$ cat src/rtl/cpu5arm_pkg.sv
// Shared definitions for the 5-stage LEGv8 core: pipeline sequencer state
// encoding, the zero-register index, decode opcodes, the bubble instruction
// and the bundle of pipeline-register controls the sequencer drives.
package cpu5arm_pkg;

   typedef enum logic [1:0] {
      ST_RUN      = 2'd0,
      ST_MEMWAIT  = 2'd1,
      ST_LDSTALL  = 2'd2,
      ST_REDIRECT = 2'd3
   } pipe_state_e;

   localparam logic [4:0]  XZR      = 5'd31;

   localparam logic [10:0] OP_LDUR  = 11'b11010000000;
   localparam logic [10:0] OP_STUR  = 11'b11010000001;
   localparam logic [7:0]  OP_CBZ   = 8'b10110100;
   localparam logic [7:0]  OP_CBNZ  = 8'b10110101;
   localparam logic [7:0]  OP_BCOND = 8'b01010100;

   // ADD XZR, XZR, XZR: no architectural effect, used as the pipeline bubble
   localparam logic [31:0] NOP_INSN = 32'h8B1F03FF;

   typedef struct packed {
      logic pc_we;
      logic pc_sel_tgt;
      logic ifid_we;
      logic ifid_flush;
      logic idex_we;
      logic idex_bubble;
      logic exmem_we;
   } pipe_ctl_t;

   //                                    pc  tgt ifid flsh idex bub exmem
   localparam pipe_ctl_t CTL_RUN    = '{1'b1,1'b0,1'b1,1'b0,1'b1,1'b0,1'b1};
   localparam pipe_ctl_t CTL_FREEZE = '{1'b0,1'b0,1'b0,1'b0,1'b0,1'b0,1'b0};
   localparam pipe_ctl_t CTL_BRANCH = '{1'b1,1'b1,1'b1,1'b1,1'b1,1'b1,1'b1};
   localparam pipe_ctl_t CTL_LDUSE  = '{1'b0,1'b0,1'b0,1'b0,1'b1,1'b1,1'b1};
   localparam pipe_ctl_t CTL_RESET  = '{1'b0,1'b0,1'b0,1'b1,1'b1,1'b1,1'b0};

endpackage

$ cat src/rtl/cpu5arm_sat_counter.sv
// Saturating up-counter with synchronous active-low clear.
//   clk_i   : clock, rising edge
//   clr_n_i : synchronous clear, active low (wins over inc_i)
//   inc_i   : count up by one this cycle
//   cnt_o   : current count, sticks at all-ones
module cpu5arm_sat_counter #(
   parameter int W = 16
) (
   input  logic         clk_i,
   input  logic         clr_n_i,
   input  logic         inc_i,
   output logic [W-1:0] cnt_o
);

   logic [W-1:0] cnt_q, cnt_d;

   always_comb begin
      cnt_d = cnt_q;
      if (inc_i && (cnt_q != '1))
         cnt_d = cnt_q + W'(1);
   end

   always_ff @(posedge clk_i) begin
      if (!clr_n_i) cnt_q <= '0;
      else          cnt_q <= cnt_d;
   end

   assign cnt_o = cnt_q;

endmodule

$ cat src/rtl/cpu5arm_pipe_ctrl.sv
// Central pipeline sequencer for the 5-stage LEGv8 core. Produces stage
// enables, IF/ID flush and ID/EX bubble for load-use hazards, taken-branch
// redirects and variable-latency data memory accesses, plus saturating
// stall / flush counters.
//   clk, reset (sync, active low)
//   id_*  : ID-stage source registers and their use flags
//   ex_*  : EX-stage destination and load flag
//   mem_valid / dmem_ack : data memory access in MEM and its completion
//   br_taken : branch resolved taken in MEM
//   pc_we .. exmem_we : pipeline register controls
//   dmem_req : data memory request
//   state : sequencer state (RUN/MEMWAIT/LDSTALL/REDIRECT)
//   stall_cnt / flush_cnt : saturating performance counters
module cpu5arm_pipe_ctrl
   import cpu5arm_pkg::*;
#(
   parameter int         CNT_W           = 16,
   parameter int         REDIRECT_CYCLES = 1,
   parameter logic [4:0] XZR_IDX         = XZR
) (
   input  logic             clk,
   input  logic             reset,
   input  logic             id_valid,
   input  logic [4:0]       id_rn,
   input  logic [4:0]       id_rm,
   input  logic             id_use_rn,
   input  logic             id_use_rm,
   input  logic             ex_valid,
   input  logic             ex_is_load,
   input  logic [4:0]       ex_rd,
   input  logic             mem_valid,
   input  logic             dmem_ack,
   input  logic             br_taken,
   output logic             pc_we,
   output logic             pc_sel_tgt,
   output logic             ifid_we,
   output logic             ifid_flush,
   output logic             idex_we,
   output logic             idex_bubble,
   output logic             exmem_we,
   output logic             dmem_req,
   output logic [1:0]       state,
   output logic [CNT_W-1:0] stall_cnt,
   output logic [CNT_W-1:0] flush_cnt
);

   localparam logic [2:0] RC_INIT = 3'(REDIRECT_CYCLES);

   pipe_state_e state_q, state_d;
   logic [2:0]  rc_q, rc_d;
   pipe_ctl_t   ctl;
   logic        freeze, load_use, in_redirect, lu_eff;
   logic        stall_inc, flush_inc;

   assign freeze   = mem_valid & ~dmem_ack;
   assign load_use = id_valid & ex_valid & ex_is_load & (ex_rd != XZR_IDX) &
                     ((id_use_rn & (id_rn == ex_rd)) | (id_use_rm & (id_rm == ex_rd)));

   // While a redirect is pending (including one parked behind a memory wait)
   // ID only holds flushed slots, so a hazard seen there is meaningless and
   // must not knock the sequencer out of its redirect countdown.
   assign in_redirect = (state_q == ST_REDIRECT) |
                        ((state_q == ST_MEMWAIT) & (rc_q != 3'd0));
   assign lu_eff      = load_use & ~in_redirect;

   always_comb begin
      ctl       = CTL_RUN;
      state_d   = state_q;
      rc_d      = rc_q;
      stall_inc = 1'b0;
      flush_inc = 1'b0;
      if (freeze) begin
         // rc holds so a redirect interrupted by the wait resumes intact
         ctl       = CTL_FREEZE;
         state_d   = ST_MEMWAIT;
         stall_inc = 1'b1;
      end else if (br_taken) begin
         ctl       = CTL_BRANCH;
         state_d   = ST_REDIRECT;
         rc_d      = RC_INIT;
         flush_inc = 1'b1;
      end else if (lu_eff) begin
         ctl       = CTL_LDUSE;
         state_d   = ST_LDSTALL;
         stall_inc = 1'b1;
      end else begin
         unique case (state_q)
            ST_MEMWAIT:  state_d = (rc_q != 3'd0) ? ST_REDIRECT : ST_RUN;
            ST_REDIRECT: begin
               ctl.ifid_flush = 1'b1;
               rc_d    = (rc_q != 3'd0) ? rc_q - 3'd1 : 3'd0;
               state_d = (rc_q <= 3'd1) ? ST_RUN : ST_REDIRECT;
            end
            default:     state_d = ST_RUN;
         endcase
      end
      if (!reset) begin
         ctl       = CTL_RESET;
         state_d   = ST_RUN;
         rc_d      = 3'd0;
         stall_inc = 1'b0;
         flush_inc = 1'b0;
      end
   end

   always_ff @(posedge clk) begin
      if (!reset) begin
         state_q <= ST_RUN;
         rc_q    <= 3'd0;
      end else begin
         state_q <= state_d;
         rc_q    <= rc_d;
      end
   end

   cpu5arm_sat_counter #(.W(CNT_W)) u_stall_cnt (
      .clk_i   (clk),
      .clr_n_i (reset),
      .inc_i   (stall_inc),
      .cnt_o   (stall_cnt)
   );

   cpu5arm_sat_counter #(.W(CNT_W)) u_flush_cnt (
      .clk_i   (clk),
      .clr_n_i (reset),
      .inc_i   (flush_inc),
      .cnt_o   (flush_cnt)
   );

   assign pc_we       = ctl.pc_we;
   assign pc_sel_tgt  = ctl.pc_sel_tgt;
   assign ifid_we     = ctl.ifid_we;
   assign ifid_flush  = ctl.ifid_flush;
   assign idex_we     = ctl.idex_we;
   assign idex_bubble = ctl.idex_bubble;
   assign exmem_we    = ctl.exmem_we;
   assign dmem_req    = reset & mem_valid;
   assign state       = state_q;

endmodule

$ cat config.mk
export PLATFORM = ihp-sg13g2
export DESIGN_NAME = cpu5arm_pipe_ctrl
export DESIGN_NICKNAME = d
export VERILOG_FILES = /design/src/rtl/cpu5arm_pkg.sv /design/src/rtl/cpu5arm_sat_counter.sv /design/src/rtl/cpu5arm_pipe_ctrl.sv
export SDC_FILE = /design/constraint.sdc
export NUM_CORES = 1
export LEC_CHECK = 0
export ABC_AREA = 0
export ABC_CLOCK_PERIOD_IN_PS = 2500
export BUFFER_PORTS_ARGS = -buffer_cell sg13g2_buf_1
export CAP_MARGIN = 10
export CORE_MARGIN = 20
export CORE_UTILIZATION = 58
export CTS_BUF_LIST = sg13g2_buf_16
export CTS_CLUSTER_DIAMETER = 150
export CTS_CLUSTER_SIZE = 6
export DETAILED_ROUTE_END_ITERATION = 12
export GPL_TIMING_DRIVEN = 0
export PLACE_DENSITY = 0.88
export SLEW_MARGIN = 20
export SYNTH_ARGS = -nofsm -noshare
export SYNTH_HDL_FRONTEND = slang
export SYNTH_SLANG_ARGS = --single-unit
export TNS_END_PERCENT = 5
$ cat constraint.sdc
create_clock -name clk -period 2.5 [get_ports clk]
set_input_delay 0.25 -clock clk [delete_from_list [all_inputs] [get_ports clk]]
set_output_delay 0.25 -clock clk [all_outputs]
set_load 0.05 [all_outputs]
==> results of run 1 <==
critical path: cells and delay by family:
kind	cells	cell delay, ns
compound gates	1	0.11
buf+inv	7	1.04
simple gates	1	0.12
logic make-up (layout without fill, tap and decap cells):
kind of cell | after synthesis | count (layout) | share of synthesized area
and+or+nand+nor | 119 | 119 | 0.283
muxes | 6 | 6 | 0.0275
DFF | 37 | 37 | 0.458
xor gates and xnor gates | 22 | 22 | 0.0807
AOI/OAI and AO/OA | 40 | 40 | 0.0999
other | 1 | 37 | 0.00183
buffers and inverters | 31 | 117 | 0.0486
worst paths after layout:
kind                                      from  slack, ns  cells after the start                            endpoint
max reg2reg               rc_q[0]$_SDFFE_PN0P_       0.84                      9  u_stall_cnt.cnt_o[14]$_SDFFE_PN0P_
min reg2reg  u_stall_cnt.cnt_o[3]$_SDFFE_PN0P_       0.31                      1   u_stall_cnt.cnt_o[3]$_SDFFE_PN0P_
max                                      reset       0.73                      9                               pc_we
min          u_stall_cnt.cnt_o[3]$_SDFFE_PN0P_       0.31                      1   u_stall_cnt.cnt_o[3]$_SDFFE_PN0P_
layout by cell type, fill, tap and decap left out, drive strengths merged, types with 4 or more instances in the layout:
cell,netlist,final
o21ai,14,14
nand3,11,11
and4,8,8
mux2,6,6
nor3,11,11
and2,11,11
nand4,10,10
nand2,20,20
a21oi,16,16
dfrbpq,37,37
xnor2,14,14
nor2,29,29
nor4,4,4
buf,11,94
tiehi,1,37
a21o,8,8
and3,8,8
xor2,8,8
inv,20,23
registers in the layout, indices dropped and copies added, names as in the netlist:
name	count
rc_q	3
state	2
u_flush_cnt.cnt_o	16
u_stall_cnt.cnt_o	16
layout make-up:
| cell class | instances | share of cell area |
|---|---|---|
| Clock inverter | 3 | 0.00315 |
| Buffer | 11 | 0.0161 |
| Tie cell | 37 | 0.0518 |
| Sequential cell | 37 | 0.350 |
| Clock buffer | 9 | 0.0788 |
| Timing Repair Buffer | 74 | 0.104 |
| Multi-Input combinational cell | 187 | 0.375 |
| Inverter | 20 | 0.0210 |
per-layer routing:
layer / vias up / part of all wire / GRT usage
Metal5: - / 0 / 0
Metal4: 0 / 0.057 / 0.00309
Metal3: 75 / 0.40 / 0.116
Metal2: 955 / 0.55 / 0.219
Metal1: 1117 / - / -
stage by stage:
| stage | cell area (um2) | util |
|---|---|---|
| floorplan | 4220 | - |
| global placement | 4700 | 0.721 |
| detailed placement | 4760 | 0.730 |
| CTS | 5180 | 0.795 |
| global route | 5180 | 0.795 |
| finish | 5180 | 0.795 |
power breakdown:
part           total [uW]  internal (uW)  switching [uW]
registers             814            810            3.96
logic                93.1           27.5            65.6
clock network         729            525             203
==> flow_metrics.tcl, run 1 <==
set metrics [dict create \
    status "finished clean" \
    first_iter_violations 171 \
    yosysTopAreaCell "dfrbpq_1" \
    rsz0062_at_grt "false" \
    synth_cell_types 29 \
    fin_tns_setup_ns 0 \
    antenna_found_initial 0 \
    ant_nets 0 \
    synthesis.area_mm2 0.00396 \
    worstPathArrival_ns 1.52 \
    drv_fanout 0 \
    power.density_mw_per_mm2 316 \
    relSlewSlack 0.880 \
    cellLeakagePower_uw 0.115 \
    cts_made_buffers 9 \
    cp_data_required_time_ns 2.25 \
    nets 402 \
    ir_worst_vdd_mv 4.14 \
    synthCells 256 \
    grt_usage 0.0811 \
    cpMostUsedCell "buf_1" \
    cts_tree "built" \
    routabilityCongestion 0.537 \
    place_ws_ns 0.728 \
    maxCapViolations 0 \
    die_w_um 123 \
    cts_buffer_depth 2 \
    layout_min_cycle_time_ns 1.77 \
    viasPerCell 5.68 \
    fp-row-count 21 \
    nWellTaps 0 \
    port_buffers 66 \
    finClkSkew_ns 0.00318 \
    power.total_uw 1640 \
    diodes 0 \
    holdBufCountCts 0 \
    wl_per_cell_um 22.9 \
    ctsResizeCount 0 \
    slowest_stage "buf_1" \
    cts_setup_buffers 0 \
    drive_gt1_frac 0.0397 \
    hold_path_class "flip-flop to flip-flop" \
    synth_common_cells "37 x dfrbpq_1, 28 x nor2_1, 20 x inv_1, 20 x nand2_1, 16 x a21oi_1" \
    grt_pass1_vias 2095 \
    route.metal3.wl_mm 3.44 \
    fill_cells 277 \
    multi_input_area_mm2 0.00195 \
    final_hold_viol_count 0 \
    yosysMostFrequentCell "dfrbpq_1" \
    holdWs_ns 0.312 \
    max_slew.worst_pin.slew_ns 0.300 \
    die_y_um 123 \
    grt_overflow_total 0 \
    path_max_fanout 8 \
    wl_metal4_um 490 \
    setup_viol 0 \
    wl_metal2_mm 4.72 \
    fin_crit_sh 0.709 \
    crit_type "input pin to primary output" \
    max_freq_mhz 564 \
    dieArea_mm2 0.0150 \
    ys_seq_elements 37 \
    clk_pin_slew_worst_paths_ns 0.02 \
    core-area_mm2 0.00652 \
    setup_ws_ns 0.727 \
    cp_slowest_stage_delay_ns 0.21 \
    yosys-top-cells-area "dfrbpq_1 46%, nor2_1 5.1%, xnor2_1 5.1%, a21oi_1 3.7%, nand2_1 3.7%" \
    firstDrtPassIters 4 \
    avgSynthCellArea_um2 15.5 \
    cts_root_buffer "buf_16" \
    endpoint_kind "primary output" \
    via_count 2147 \
    grt_pass1_wl_mm 13.7 \
    dp_hpwl_mm 6.60 \
    yosysWarnings 1 \
    critPathLaunchType "input pin" \
    finalNonFillerCells 378 \
    areaGrowthSynthToFinish_pct 30.9 \
    yosysSeqAreaShare 0.458 \
    grt_max_degree 9 \
    clk_latency_ns 0.16 \
    cts_max_level 3 \
    dp.cells 366 \
    synth_top_area_share 0.458 \
    regArea_mm2 0.00181 \
    synth_ff_type "dfrbpq_1" \
    wirelength_mm 8.66 \
    cts_sinks 37 \
    initial_core_util 0.607 \
    maxSlewViolCount 0 \
    drc 0 \
    path_cells "buf_1, buf_1, buf_1, buf_1, buf_1, nand2_1, a21oi_1, buf_1, buf_1" \
    ioPinCount 67 \
]
No activity file was read; power rests on OpenSTA's default activity.
==> run 2, diff against run 1 <==
- ABC_AREA: 0 -> 1
- ABC_CLOCK_PERIOD_IN_PS: 2500 -> 1800
- CORE_UTILIZATION: 58 -> 54
- PLACE_DENSITY: 0.88 -> 0.82
- clock period: 2.5 -> 1.8 ns (I/O delays scaled with it)
==> flow_metrics.tcl, run 2 <==
set metrics [dict create \
    nWellTaps 0 \
    port_buffers 65 \
    grt_overflow_total 0 \
    finClkSkew_ns 0.00216 \
    grt_usage 0.0785 \
    status "finished, violations left" \
    clk_latency_ns 0.16 \
    layout_min_cycle_time_ns 1.86 \
    final_area_mm2 0.00584 \
    maxSlewViolCount 0 \
    violations "setup timing" \
    initial_core_util 0.568 \
    ant_nets 0 \
    worstPathArrival_ns 1.90 \
    final_hold_viol_count 0 \
    cts_tree "built" \
    rsz0062_at_grt "true" \
    dieArea_mm2 0.0162 \
    place_ws_ns -0.278 \
    power.density_mw_per_mm2 407 \
    yosysMostFrequentCell "nand2_1" \
    cts_root_buffer "buf_16" \
    yosysWarnings 1 \
    cts_max_level 3 \
    cp_data_required_time_ns 1.84 \
    final_common_cell "buf_1" \
    synthCells 312 \
    synth_top_area_share 0.441 \
    ff2ff_setup_slack_ns -0.06 \
    fin_tns_setup_ns -0.0631 \
    setup_ws_ns -0.0631 \
    die_w_um 127 \
    finalNonFillerCells 484 \
    holdBufCountCts 0 \
    antenna_found_initial 0 \
    grt_max_degree 9 \
    cts_sinks 37 \
    synthesis.area_mm2 0.00411 \
    drc 0 \
    grt_pass1_vias 2255 \
    die_y_um 127 \
    fin_crit_sh 1.04 \
    maxCapViolations 0 \
    cp_slowest_stage_delay_ns 0.19 \
    yosys-top-cells-area "dfrbpq_1 44%, nand2_1 11%, a21oi_1 7.5%, nor2_1 6.7%, inv_1 6.1%" \
    final_cell_mix "122 x buf_1, 56 x nand2_1, 51 x inv_1" \
    endpoint_kind "flip-flop" \
    cts_buffer_depth 2 \
    setup_viol 1 \
    firstDrtPassIters 4 \
    drv_fanout 0 \
    path_max_fanout 3 \
    crit_type "flip-flop to flip-flop" \
    yosysTopAreaCell "dfrbpq_1" \
    viasPerCell 5.23 \
    clk_pin_slew_worst_paths_ns 0.02 \
    ioPinCount 67 \
    wl_per_cell_um 20.8 \
    via_count 2530 \
    ys_seq_elements 37 \
    cellLeakagePower_uw 0.120 \
    first_iter_violations 145 \
    slowest_stage "dfrbpq_2" \
    core-area_mm2 0.00722 \
    cts_made_buffers 9 \
    grt_pass1_wl_mm 14.1 \
    path_cells "nand2_2, buf_1, buf_1, buf_1, buf_1, buf_1, buf_1, buf_1, buf_1, buf_1, buf_1, buf_1, buf_1, buf_1, buf_1, buf_1, buf_1, buf_1, buf_1, buf_1, buf_1, a21oi_1, nor2_1" \
    routabilityCongestion 0.518 \
    drive_gt1_frac 0.107 \
    place_area_mm2 0.00491 \
    yosysSeqAreaShare 0.441 \
    synth_cell_types 26 \
    dp.cells 422 \
    nets 505 \
    max_freq_mhz 537 \
    synth_common_cells "65 x nand2_1, 46 x inv_1, 38 x nor2_1, 37 x dfrbpq_1, 34 x a21oi_1" \
    wirelength_mm 10.0 \
    fp-row-count 22 \
    ir_worst_vdd_mv 4.61 \
    synth_ff_type "dfrbpq_1" \
    avgSynthCellArea_um2 13.2 \
    critPathLaunchType "flip-flop" \
    relSlewSlack 0.904 \
    cpMostUsedCell "buf_1" \
    dp_hpwl_mm 6.75 \
    diodes 0 \
    areaGrowthSynthToFinish_pct 42.2 \
    max_slew.worst_pin.slew_ns 0.240 \
    hold_path_class "input pin to flip-flop" \
]
[run 2: cell types whose count changed after synthesis, moves of 5 or more]
cell / before / now
nor2_1: 28 / 38
nand2_2: 0 / 5
inv_1: 20 / 46
mux2_1: 6 / 0
a21oi_1: 16 / 34
nand3_1: 11 / 20
and2_1: 11 / 0
o21ai_1: 14 / 7
a21o_1: 8 / 1
nand2_1: 20 / 65
nor2b_1: 1 / 7
and4_1: 7 / 0
and3_1: 8 / 1
xnor2_1: 14 / 7
[run 2: area by class of cell]
class / count / area [um2]
multi-input cells: 217 / 1980
flip-flops and latches: 37 / 1820
clock inverters: 6 / 32.7
plain buffers: 10 / 109
tie cells: 37 / 269
clock buffers: 9 / 408
inverters: 47 / 263
repair buffers: 121 / 960
fillers: 329 / 1390
[run 2: what timing repair did]
action / CTS / global route
endpoints found under the setup margin: 22 / 26
pin swaps: 4 / 17
resized for setup: 6 / 23
setup buffers: 20 / 30
[run 2: power breakdown]
group | internal [uW] | total (uW) | switching (uW)
logic | 64.7 | 202 | 138
clock network | 735 | 1030 | 290
registers | 1140 | 1150 | 9.08
total | 1940 | 2380 | 437
[run 2: metal layers]
layer,GRT usage,wire [um]
Metal3,0.111,3860
Metal5,0,5
Metal4,0.00207,425
Metal2,0.214,5760
[run 2: kinds of logic (layout without fill, tap and decap cells)]
| kind of cell | count (synthesis) | after routing | share of synthesized area |
|---|---|---|---|
| simple gates | 161 | 161 | 0.324 |
| xor+xnor | 11 | 11 | 0.0389 |
| compound gates | 45 | 45 | 0.103 |
| buf+inv | 57 | 193 | 0.0901 |
| other cells | 1 | 37 | 0.00177 |
| flops | 37 | 37 | 0.441 |
[run 2: metrics by stage]
step | util | hold slack, ns | total power [uW]
6_report | 0.808 | 0.220 | 2380
5_1_grt | 0.808 | 0.222 | 2440
4_1_cts | 0.764 | 0.212 | 2370
3_5_place_dp | 0.679 | 0.285 | 1330
2_1_floorplan | - | 0.254 | 1280
3_3_place_gp | 0.670 | 0.267 | 1330
[run 2: path summary, 6_finish.rpt]
check / startpoint / cells past startpoint / endpoint
setup / recovery: u_flush_cnt.cnt_o[1]$_SDFFE_PN0P_ / 23 / u_flush_cnt.cnt_o[1]$_SDFFE_PN0P_
hold / removal: reset / 3 / u_stall_cnt.cnt_o[5]$_SDFFE_PN0P_
setup reg to reg: u_flush_cnt.cnt_o[1]$_SDFFE_PN0P_ / 23 / u_flush_cnt.cnt_o[1]$_SDFFE_PN0P_
hold reg to reg: u_stall_cnt.cnt_o[6]$_SDFFE_PN0P_ / 2 / u_stall_cnt.cnt_o[6]$_SDFFE_PN0P_
[run 2: critical path: cells and delay by family (launching register included)]
| kind | cells | cell delay [ns] |
|---|---|---|
| compound gates | 1 | 0.06 |
| buf+inv | 20 | 1.40 |
| simple gates | 2 | 0.10 |
| flops | 1 | 0.19 |
==> run 3, diff against run 2 <==
- CELL_PAD_IN_SITES_DETAIL_PLACEMENT: not set -> 1
- CELL_PAD_IN_SITES_GLOBAL_PLACEMENT: not set -> 2
- CORE_UTILIZATION: 54 -> 32
- PLACE_DENSITY: 0.82 -> not set
- PLACE_DENSITY_LB_ADDON: not set -> 0.1
==> flow_metrics.tcl, run 3 (synthesized netlist as in run 2, its figures left out) <==
set metrics [dict create \
    final_hold_viol_count 0 \
    areaGrowthSynthToFinish_pct 52.5 \
    routabilityCongestion 0.524 \
    ioPinCount 67 \
    setup_viol 2 \
    crit_start "u_flush_cnt.cnt_o[0]$_SDFFE_PN0P_" \
    cts_max_level 3 \
    critPathLaunchType "flip-flop" \
    wirelength_mm 11.5 \
    fin_crit_sh 1.04 \
    hp-start "reset" \
    setup_ws_ns -0.0799 \
    layout_min_cycle_time_ns 1.88 \
    initial_core_util 0.332 \
    dieArea_mm2 0.0235 \
    power.density_mw_per_mm2 383 \
    grt_overflow_total 0 \
    cts_buffer_depth 2 \
    drv_fanout 0 \
    cpLargestDelayFamily "buffers and inverters" \
    dp_hpwl_mm 7.66 \
    grt_pass1_vias 2453 \
    viasPerCell 4.88 \
    fill_cells 947 \
    power.share.sequential 0.480 \
    first_iter_violations 92 \
    endpoint_kind "flip-flop" \
    nets 547 \
    drc 0 \
    status "finished, violations left" \
    cts_sinks 37 \
    firstDrtPassIters 5 \
    holdWs_ns 0.205 \
    violations "setup timing" \
    cpMostUsedCell "buf_1" \
    cts_made_buffers 9 \
    path_max_fanout 4 \
    port_buffers 65 \
    relSlewSlack 0.895 \
    final_cell_mix "160 x buf_1, 50 x inv_1, 49 x nand2_1" \
    max_freq_mhz 532 \
    core-area_mm2 0.0124 \
    grt_pass1_wl_mm 15.4 \
    cp_slowest_stage_delay_ns 0.20 \
    final_common_cell "buf_1" \
    rsz0062_at_grt "true" \
    finClkSkew_ns 0.00284 \
    diodes 0 \
    pwr-share-clk 0.434 \
    ant_nets 0 \
    worstPathArrival_ns 1.91 \
    via_count 2571 \
    crit_type "flip-flop to flip-flop" \
    intPower_uw 1940 \
    nWellTaps 0 \
    clk_pin_slew_worst_paths_ns 0.02 \
    die_y_um 153 \
    grt_max_degree 9 \
    hold_path_class "input pin to flip-flop" \
    holdBufCountCts 0 \
    antenna_found_initial 0 \
    path_cells "nand2_2, nor2_2, nand2_2, nor2_2, nand2_2, nor2_2, buf_1, buf_1, buf_1, buf_1, buf_1, buf_1, buf_1, buf_1, buf_1, buf_1, buf_1, inv_2, nand2_1, a21oi_1, nor2_1" \
    max_slew.worst_pin.slew_ns 0.264 \
    drive_gt1_frac 0.137 \
    slowest_stage "dfrbpq_2" \
    ir_worst_vdd_mv 4.21 \
    wl_per_cell_um 21.8 \
    reg2reg_from "u_flush_cnt.cnt_o[0]$_SDFFE_PN0P_" \
    cts_tree "built" \
    cellLeakagePower_uw 0.355 \
    cts_root_buffer "buf_16" \
    swShare 0.189 \
    p_sw_uw 452 \
    maxCapViolations 0 \
    maxSlewViolCount 0 \
    share_comb_of_total_power 0.086 \
    grt_usage 0.0577 \
    cp_num_buf_inv 12 \
    clk_latency_ns 0.16 \
    die_w_um 153 \
    cp_data_required_time_ns 1.83 \
    fin_tns_setup_ns -0.0831 \
    fp-row-count 29 \
]
run 3: cell types whose count changed in the layout (fill, tap and decap cells not counted), sizes merged:
cell and change:
buf +42, inv +1
run 3: area by class of cell:
class                      instances  area [um2]  share of cell area
multi-input combinational        217        2030               0.324
sequential                        37        1820               0.291
timing repair buffer             163        1320               0.210
clock buffer                       9         408              0.0652
tie                               37         269              0.0429
inverter                          47         267              0.0426
buffer                            10         114              0.0183
clock inverter                     7        38.1             0.00609
run 3: per-stage QoR:
stage | cells | cell area [um2] | util | setup WS, ns | total power (uW)
finish | 527 | 6260 | 0.506 | -0.0799 | 2400
global route | 527 | 6260 | 0.506 | -0.200 | 2470
CTS | 445 | 5450 | 0.440 | -0.00664 | 2400
detailed placement | 422 | 4910 | 0.397 | -0.364 | 1340
global placement | 413 | 4840 | 0.392 | -0.154 | 1330
floorplan | 348 | 4370 | - | 0.0299 | 1280
run 3: timing repair:
action / 4_1_cts / 5_1_grt
resized for setup: 9 / 43
endpoints found under the hold margin: 0 / 0
setup buffers: 7 / 86
setup endpoints to repair: 27 / 27
pin swaps: 5 / 22
run 3: power groups by stage:
stage / clock [uW] / sequential, uW / combinational (uW)
after CTS: 1060 / 1150 / 186
after global placement: 0 / 1160 / 176
final: 1040 / 1150 / 207
after floorplan: 0 / 1180 / 97.0
after global routing: 1090 / 1150 / 228
after detailed placement: 0 / 1160 / 181
run 3: final timing paths:
check | to | slack [ns] | depth (start not counted)
max | u_flush_cnt.cnt_o[7]$_SDFFE_PN0P_ | -0.08 | 21
min | u_flush_cnt.cnt_o[8]$_SDFFE_PN0P_ | 0.21 | 3
min reg2reg | rc_q[2]$_SDFFE_PN0P_ | 0.28 | 2
max reg2reg | u_flush_cnt.cnt_o[7]$_SDFFE_PN0P_ | -0.08 | 21
run 3: per-layer routing:
layer	vias to the layer above	routed length [um]	share of wire	track usage
Metal5	-	0	0	0
Metal4	0	166	0.014	0
Metal3	35	4630	0.40	0.0868
Metal2	1129	6690	0.58	0.152
Metal1	1407	-	-	-
run 3: worst register-to-register path, delay by kind of cell (launching register included):
family / cells / stage delay, ns
AOI/OAI and AO/OA: 1 / 0.07
DFF: 1 / 0.20
buffers and inverters: 12 / 0.89
and+or+nand+nor: 8 / 0.62
